`config.mk`:
```
export PLATFORM = asap7
export DESIGN_NAME = key_repeat
export DESIGN_NICKNAME = d
export VERILOG_FILES = /design/src/rtl/key_repeat.sv
export SDC_FILE = /design/constraint.sdc
export NUM_CORES = 1
export LEC_CHECK = 0
export BUFFER_PORTS_ARGS = -buffer_cell BUFx2_ASAP7_75t_R
export CAP_MARGIN = 20
export CORE_MARGIN = 0.75
export CORE_UTILIZATION = 40
export CORNER = WC
export CTS_CLUSTER_SIZE = 28
export DETAILED_ROUTE_END_ITERATION = 10
export PLACE_DENSITY = 0.65
export SYNTH_ARGS = -nofsm -noshare
export SYNTH_HDL_FRONTEND = slang
export SYNTH_SLANG_ARGS = --single-unit
export TNS_END_PERCENT = 5
```
`constraint.sdc`:
```
# times in ps, capacitances in fF
create_clock -name clk -period 590 [get_ports clk]
set_input_delay 59 -clock clk [delete_from_list [all_inputs] [get_ports clk]]
set_output_delay 59 -clock clk [all_outputs]
set_load 10 [all_outputs]
```
`src/rtl/key_repeat.sv`:
```
// key_repeat: turns a held push-button level into single-cycle increment pulses
//   (one after debounce, one after the initial hold delay, then one every RATE_CYCLES).
// Latency: first pulse DEBOUNCE_CYCLES+3 edges after sig rises (2 sync + 1 IDLE->DEBOUNCE).
// Backpressure: none; p is a fire-and-forget strobe, held flags an accepted hold.
// Ports:
//   clk   - rising-edge system clock
//   rst_n - asynchronous active-low reset
//   sig   - raw asynchronous key level, 1 = pressed
//   p     - registered single-cycle increment pulse
//   held  - registered, high while in DELAY/REPEAT
module key_repeat #(
  parameter int DEBOUNCE_CYCLES = 4,
  parameter int DELAY_CYCLES    = 20,
  parameter int RATE_CYCLES     = 5,
  parameter int CNT_W           = 16
) (
  input  logic clk,
  input  logic rst_n,
  input  logic sig,
  output logic p,
  output logic held
);

  typedef enum logic [1:0] {
    IDLE     = 2'd0,
    DEBOUNCE = 2'd1,
    DELAY    = 2'd2,
    REPEAT   = 2'd3
  } state_t;

  localparam logic [CNT_W-1:0] DEB_LAST   = CNT_W'(DEBOUNCE_CYCLES - 1);
  localparam logic [CNT_W-1:0] DELAY_LAST = CNT_W'(DELAY_CYCLES - 1);
  localparam logic [CNT_W-1:0] RATE_LAST  = CNT_W'(RATE_CYCLES - 1);

  logic             sync1_q, sync2_q;
  logic             sig_s;
  state_t           state_q, state_d;
  logic [CNT_W-1:0] cnt_q, cnt_d;
  logic             p_q, p_d;
  logic             held_q, held_d;

  assign sig_s = sync2_q;

  always_comb begin
    state_d = state_q;
    cnt_d   = cnt_q;
    p_d     = 1'b0;
    held_d  = held_q;

    if (state_q != IDLE && !sig_s) begin
      // Release is checked before any compare so it wins over a same-edge fire.
      state_d = IDLE;
      cnt_d   = '0;
      held_d  = 1'b0;
    end else begin
      case (state_q)
        IDLE: begin
          held_d = 1'b0;
          cnt_d  = '0;
          if (sig_s) begin
            state_d = DEBOUNCE;
          end
        end
        DEBOUNCE: begin
          if (cnt_q == DEB_LAST) begin
            p_d     = 1'b1;
            held_d  = 1'b1;
            state_d = DELAY;
            cnt_d   = '0;
          end else begin
            cnt_d = cnt_q + CNT_W'(1);
          end
        end
        DELAY: begin
          if (cnt_q == DELAY_LAST) begin
            p_d     = 1'b1;
            state_d = REPEAT;
            cnt_d   = '0;
          end else begin
            cnt_d = cnt_q + CNT_W'(1);
          end
        end
        REPEAT: begin
          // With RATE_CYCLES==1 this fires every edge, so p stays high.
          if (cnt_q == RATE_LAST) begin
            p_d   = 1'b1;
            cnt_d = '0;
          end else begin
            cnt_d = cnt_q + CNT_W'(1);
          end
        end
        default: begin
          state_d = IDLE;
          cnt_d   = '0;
          held_d  = 1'b0;
        end
      endcase
    end
  end

  always_ff @(posedge clk or negedge rst_n) begin
    if (!rst_n) begin
      sync1_q <= 1'b0;
      sync2_q <= 1'b0;
      state_q <= IDLE;
      cnt_q   <= '0;
      p_q     <= 1'b0;
      held_q  <= 1'b0;
    end else begin
      sync1_q <= sig;
      sync2_q <= sync1_q;
      state_q <= state_d;
      cnt_q   <= cnt_d;
      p_q     <= p_d;
      held_q  <= held_d;
    end
  end

  assign p    = p_q;
  assign held = held_q;

endmodule

```
Word-level counts from Yosys, hierarchy flattened --
Index checks and enable logic that the tools add are counted.
Word-level totals: latch bits 0, RAM bits 0, bits in registers 22, input bits 3, bits in read-only memories 0, memories kept 0, output and inout port bits 2, logic and storage cells 42
Operators by class: $add $sub $neg 1, shift operators 0, mux-type cells 18, div/mod/pow operators 0, magnitude comparators 0, reductions and logical operators 8, eq/ne operators 9, multiply operators 0, bitwise operators 0
Operator list (count):
- $mux W16 | 4
- $pmux W16 S4 | 1
- $add A16 B1 Y16 const B | 1
- $eq A16 B2 Y1 const B | 1
- $eq A16 B3 Y1 const B | 1
- $eq A16 B5 Y1 const B | 1
- $ne A3 B3 Y1 const B | 3
- $mux W2 | 4
- $mux W1 | 6
- $pmux W2 S3 | 1
- $eq A2 B2 Y1 const B | 2
- $reduce_and A4 Y1 | 1
- $reduce_bool A4 Y1 | 1
- $pmux W1 S3 | 1
- $reduce_bool A3 Y1 | 1
- $eq A2 B1 Y1 const B | 1
- $logic_not A2 Y1 | 1
- $pmux W1 S2 | 1
- $reduce_and A2 Y1 | 1
- $reduce_bool A2 Y1 | 1
- $logic_and A1 B1 Y1 | 1
- $logic_not A1 Y1 | 1

Depth between registers and ports, before layout --
Gate-level depths: netlist (run 1).
depth in word-level cells 4, gate-level depth with buffers 6, mapped depth without buffers 5

Worst setup path before layout (run 1) --
Ideal clock, no wire load.
kind reg-to-reg, start point register cnt_q[0], end point register cnt_q[15], stages on the path, launching flop included 6, required time 556.1 ps, buffers on the path 0, path slack 102.6 ps, clock period less this slack 487.4 ps, data arrival time 453.5 ps, library setup time 33.9 ps, cells stage by stage DFFASRHQNx1 OR5x1 OR4x1 OR5x1 XOR2x2 AND2x2
On the way: cells in the longest elaborated chain, start to end 4, elaborated cells on any way between the ends 9, classes of those cells add/sub (1); eq/ne (3); mux (5)
RTL lines:
- start, declared | line 38 | logic [CNT_W-1:0] cnt_q, cnt_d;
- start signal, assigned | line 113 | cnt_q <= cnt_d;
- $add A16 B1 Y16, or another cell as far along | line 71, 80, 89
- $mux W16, on equally long branches | line 85, 65, 75
- $pmux W16 S4 (*) | line 56 | case (state_q)
- $mux W16 (*) | line 50 | if (state_q != IDLE && !sig_s) begin
- named net cnt_d[15] | line 38
Mark *: on every way through the listed nets, which the timed path passes. The rest lies on a longest branch. A chain may end at the register's enable or synchronous reset.

Worst setup path in the final report (run 1) --
Same ends and word-level chain as after synthesis.

==> impl_metrics.tcl, run 1 <==
set metrics [dict create \
    run_status "finished, final reports clean" \
    pre_cts_slack_ps 86.5 \
    crit_path_max_incr_delay_ps 134 \
    route.m4.wl_um 16 \
    seq_area_sq_um 8.34 \
    n_antenna_cell 0 \
    setup_tns_ps 0 \
    synth_comb_area_leader "simple AND/OR/NAND/NOR gates" \
    drv_slew 0 \
    worstPathCellList "OR5x1 -> OR4x1 -> OR5x1 -> XOR2x2 -> AND2x2" \
    worstPathMaxFanout 7 \
    cts_tree "built" \
    core_area_sq_um 39.2 \
    switching_share 0.333 \
    dr_wl_m3_um 133 \
    drive_above_1_share 0.188 \
    crit_required_ps 635 \
    drt_pass1_iterations 2 \
    power_leakage_nw 186 \
    start_kind "register" \
    die_h_um 7.87 \
    synth-compound-area-share 0.0809 \
    setup_slack_ps 80.3 \
    relSlewSlack 0.545 \
    wirelength_m2_um 102 \
    cts_setup_buffers 0 \
    grtUsageTotal 0.0593 \
    max-cap-violations 0 \
    internal_power_mw 0.0254 \
    drc 0 \
    hpwl_um 189 \
    setup_viol 0 \
    vias 1081 \
    synth_simple_gate_area_frac 0.320 \
    rsz0062_at_grt "no" \
    synth_xor_area_frac 0.0396 \
    ys_types 20 \
    std_cell_rows 23 \
    grt_max_degree 23 \
    avgRoutedWirePerCell_um 1.44 \
    start_util 0.413 \
    synth_top_area_cell "DFFASRHQNx1" \
    die_w_um 7.87 \
    synthAdderAreaFrac 0 \
    cts_buffer_depth 2 \
    fillers 211 \
    path_buf_inv 0 \
    place.gp.congestion 0.489 \
    fmax_ghz 1.96 \
    fin_util 0.478 \
    cts_root_buf "BUFx2" \
    finalPower_mw 0.0384 \
    final_nets 138 \
    clock_latency_ps 70 \
    io_pins 5 \
    numCtsBuffers 3 \
    seqPwrFrac 0.548 \
    die_area_sq_um 61.9 \
    endpoint_kind "register" \
    synthCells 108 \
    hold-worst-slack_ps 0.889 \
    wl_um 258 \
    ant_nets 0 \
    clock_skew_ps 7.83 \
    ctsResizeCount 0 \
    multi_input_area_sq_um 7.14 \
    synthToLayoutAreaGrowth_pct 15.7 \
    synth_top_area_share 0.514 \
    synth_seq_area_share 0.514 \
    ys_top_cells_by_area "DFFASRHQNx1 (51%), AND3x1 (7.0%), NAND2x1 (5.9%)" \
    slowest_stage "DFFASRHQNx1" \
    drt_iter0_markers 6 \
    cts_num_sinks 22 \
    path_clk_slew_ps 55 \
    grt_pass1_vias 1050 \
    min_period_ps 510 \
    fin_crit_sh 0.864 \
    holdBufCountCts 1 \
    ys_ff_latch 22 \
    avgSynthCellArea_sq_um 0.150 \
    cts_htree_levels 1 \
    overflow 0 \
    tightest_slew_ps 146 \
    hp-class "primary input to asynchronous set/reset pin" \
    p_per_area_nw_per_um2 2050 \
    port_buffers 4 \
    combinationalPowerShare 0.091 \
    netlist_area_sq_um 16.2 \
    switchingPower_mw 0.0128 \
    pwr-share-clk 0.361 \
    hold_viol 0 \
    worstPathArrival_ps 555 \
    worstSetupPathType "register to register" \
    final_cell_mix "DFFASRHQNx1 (22), TIEHIx1 (22), AND3x1 (13), NAND2x1 (11), INVx1 (9)" \
    yosysWarnings 1 \
    grt_pass1_wl_um 458 \
    ir_drop_mv 0.841 \
    cpMostUsedCell "OR5x1" \
    crit_family "simple AND/OR/NAND/NOR gates" \
    drt-vias-per-instance 6.04 \
]
[routing by layer]
metal	vias up	part of all wire	track usage
M4	6	0.062	0.0105
M5	0	0.023	0.0199
M3	46	0.52	0.124
M2	622	0.40	0.134
M1	407	-	-
M7	-	0	0
M6	0	0	0
[logic make-up (layout without fill, tap and decap cells)]
family                    after synthesis  after routing
AOI/OAI and AO/OA                      12             12
DFF                                    22             22
and+or+nand+nor                        56             56
xor gates and xnor gates                4              4
other                                   1             22
buffers and inverters                  13             17
[synthesized netlist by cell type]
library cell and count:
OR2x2 4, OR3x1 5, OR5x1 2, OAI21x1 2, AND5x1 2, OA21x2 2
NAND2x1 11, AO21x1 2, AOI21x1 3, DFFASRHQNx1 22, INVx1 9, OR4x1 4
OA211x2 3, XOR2x2 4, AND3x1 13, AND4x1 8, TIEHIx1 1, BUFx2 4
AND2x2 4, NOR2x1 3
[through the flow]
stage	cell area, sq um	std cells
after floorplan	17.1	129
after global placement	18.5	175
after global routing	18.8	179
after detailed placement	18.5	175
after CTS	18.8	179
final	18.8	179
[power by group through the flow]
| stage | clock network [mW] | registers [mW] | logic (mW) |
|---|---|---|---|
| after floorplan | 0 | 0.0216 | 0.00258 |
| after global placement | 0 | 0.0217 | 0.00336 |
| after detailed placement | 0 | 0.0217 | 0.00340 |
| after CTS | 0.0141 | 0.0210 | 0.00349 |
| after global routing | 0.0152 | 0.0211 | 0.00381 |
| final | 0.0139 | 0.0210 | 0.00350 |
[path summary, 6_finish.rpt]
| path | endpoint | slack [ps] | from | cells past startpoint |
|---|---|---|---|---|
| worst max-delay path | cnt_q[15] | 80 | cnt_q[0] | 5 |
| worst min-delay path | cnt_q[2] | 0.9 | rst_n | 1 |
| worst max register to register | cnt_q[15] | 80 | cnt_q[0] | 5 |
| worst min register to register | sig_s | 67 | sync1_q | 1 |
| max in group asynchronous | cnt_q[12] | 551 | rst_n | 1 |
| min in group clk | sync1_q | 6 | sig | 2 |
[flip-flops by register name, indices dropped and copies added, names as in the netlist]
signal / cells
cnt_q: 16
sync1_q: 1
state_q: 2
p: 1
sig_s: 1
held: 1
[cell type report]
class                      count  share of cell area
sequential                    22               0.444
multi-input combinational     72               0.381
tap                           46              0.0715
tie                           22              0.0513
inverter                       9              0.0210
timing repair buffer           5              0.0194
clock buffer                   3              0.0117
(Power assumes the default switching activity.)
==> run 2: changes to the inputs <==
Settings changed: BUFFER_PORTS_ARGS -buffer_cell BUFx2_ASAP7_75t_R to -buffer_cell BUFx4_ASAP7_75t_R.
==> impl_metrics.tcl, run 2 (same netlist as run 1, synthesis figures left out) <==
set metrics [dict create \
    run_status "finished, final reports clean" \
    worstSetupPathType "register to register" \
    largest_register_ffs 16 \
    cts_num_sinks 22 \
    core_area_sq_um 39.2 \
    holdBufCountCts 2 \
    final_cell_mix "DFFASRHQNx1 (22), TIEHIx1 (22), AND3x1 (13), NAND2x1 (11), INVx1 (9)" \
    cts_htree_levels 1 \
    n_antenna_cell 0 \
    final_cells 181 \
    overflow 0 \
    io_pins 5 \
    ant_nets 0 \
    setup_viol 0 \
    worstPathArrival_ps 562 \
    pre_cts_slack_ps 86.4 \
    fin_crit_sh 0.874 \
    worstPathMaxFanout 7 \
    hold-worst-slack_ps 10.4 \
    rsz0062_at_grt "no" \
    slowest_stage "DFFASRHQNx1" \
    setup_tns_ps 0 \
    place_area_sq_um 18.6 \
    seq_area_sq_um 8.34 \
    start_util 0.413 \
    relSlewSlack 0.662 \
    p_per_area_nw_per_um2 2290 \
    drive_above_1_share 0.200 \
    std_cell_rows 23 \
    top_register "cnt_q" \
    reg.largest.list "cnt_q: 16 flops, state_q: 2 flops" \
    drc 0 \
    fillers 203 \
    cts_tree "built" \
    path_clk_slew_ps 58 \
    drt_iter0_markers 11 \
    cts_buffer_depth 2 \
    place.gp.congestion 0.498 \
    hold_viol 0 \
    ir_drop_mv 0.788 \
    clock_skew_ps 6.40 \
    cpMostUsedCell "OR5x1" \
    drv_slew 0 \
    multi_input_area_sq_um 7.14 \
    place_inst 175 \
    final_nets 139 \
    ctsResizeCount 0 \
    finalPower_mw 0.0438 \
    design_area_sq_um 19.1 \
    vias 1084 \
    crit_path_max_incr_delay_ps 135 \
    crit_required_ps 637 \
    worstPathCellList "OR5x1 -> OR4x1 -> OR5x1 -> XOR2x2 -> AND2x2" \
    r2r-start "cnt_q[0]" \
    synthToLayoutAreaGrowth_pct 18.0 \
    crit_start "cnt_q[0]" \
    drt_pass1_iterations 3 \
    clock_latency_ps 72 \
    hpwl_um 194 \
    die_w_um 7.87 \
    die_area_sq_um 61.9 \
    grt_max_degree 23 \
    port_buffers 4 \
    wl_um 269 \
    grtUsageTotal 0.0619 \
    die_h_um 7.87 \
    max-cap-violations 0 \
    start_kind "register" \
    tightest_slew_ps 108 \
    grt_pass1_vias 1018 \
    fmax_ghz 1.94 \
    cts_setup_buffers 0 \
    cts_root_buf "BUFx2" \
    grt_pass1_wl_um 463 \
    endpoint_kind "register" \
    fin_util 0.488 \
    setup_slack_ps 74.6 \
    rrSetupSlack_ps 75 \
    min_period_ps 515 \
    hp-class "primary input to asynchronous set/reset pin" \
    numCtsBuffers 3 \
    avgRoutedWirePerCell_um 1.49 \
    drt-vias-per-instance 5.99 \
    power_leakage_nw 195 \
]
==> run 2: changes by cell type in the layout (fill, tap and decap cells not counted), sizes merged <==
| cell | change |
|---|---|
| BUF | +2 |
==> run 2: final timing paths <==
kind / endpoint / depth (start not counted)
worst max-delay path: cnt_q[15] / 5
worst min-delay path: cnt_q[3] / 2
worst max register to register: cnt_q[15] / 5
worst min register to register: sig_s / 1
max in group asynchronous: cnt_q[15] / 2
min in group clk: sync1_q / 2
==> run 2: routing by layer <==
layer  track usage  wire length, um
M7               0                0
M3           0.129              147
M6               0                0
M4          0.0126               11
M5          0.0288                8
M2           0.132              102
==> run 2: report_power, final <==
group          internal [mW]  switching (mW)
clock                0.00856          0.0105
sequential            0.0204        0.000643
combinational        0.00110         0.00247
total                 0.0300          0.0136
==> run 2: area by class of cell <==
type | count | area share
Tap cell | 46 | 0.0701
Sequential cell | 22 | 0.436
Timing Repair Buffer | 6 | 0.0290
Inverter | 9 | 0.0206
Tie cell | 22 | 0.0503
Clock buffer | 4 | 0.0206
Multi-Input combinational cell | 72 | 0.373
==> run 2: critical path: cells and delay by family (launching register included) <==
family	cells	cell delay [ps]
xor+xnor	1	53
flops	1	135
simple gates	4	301
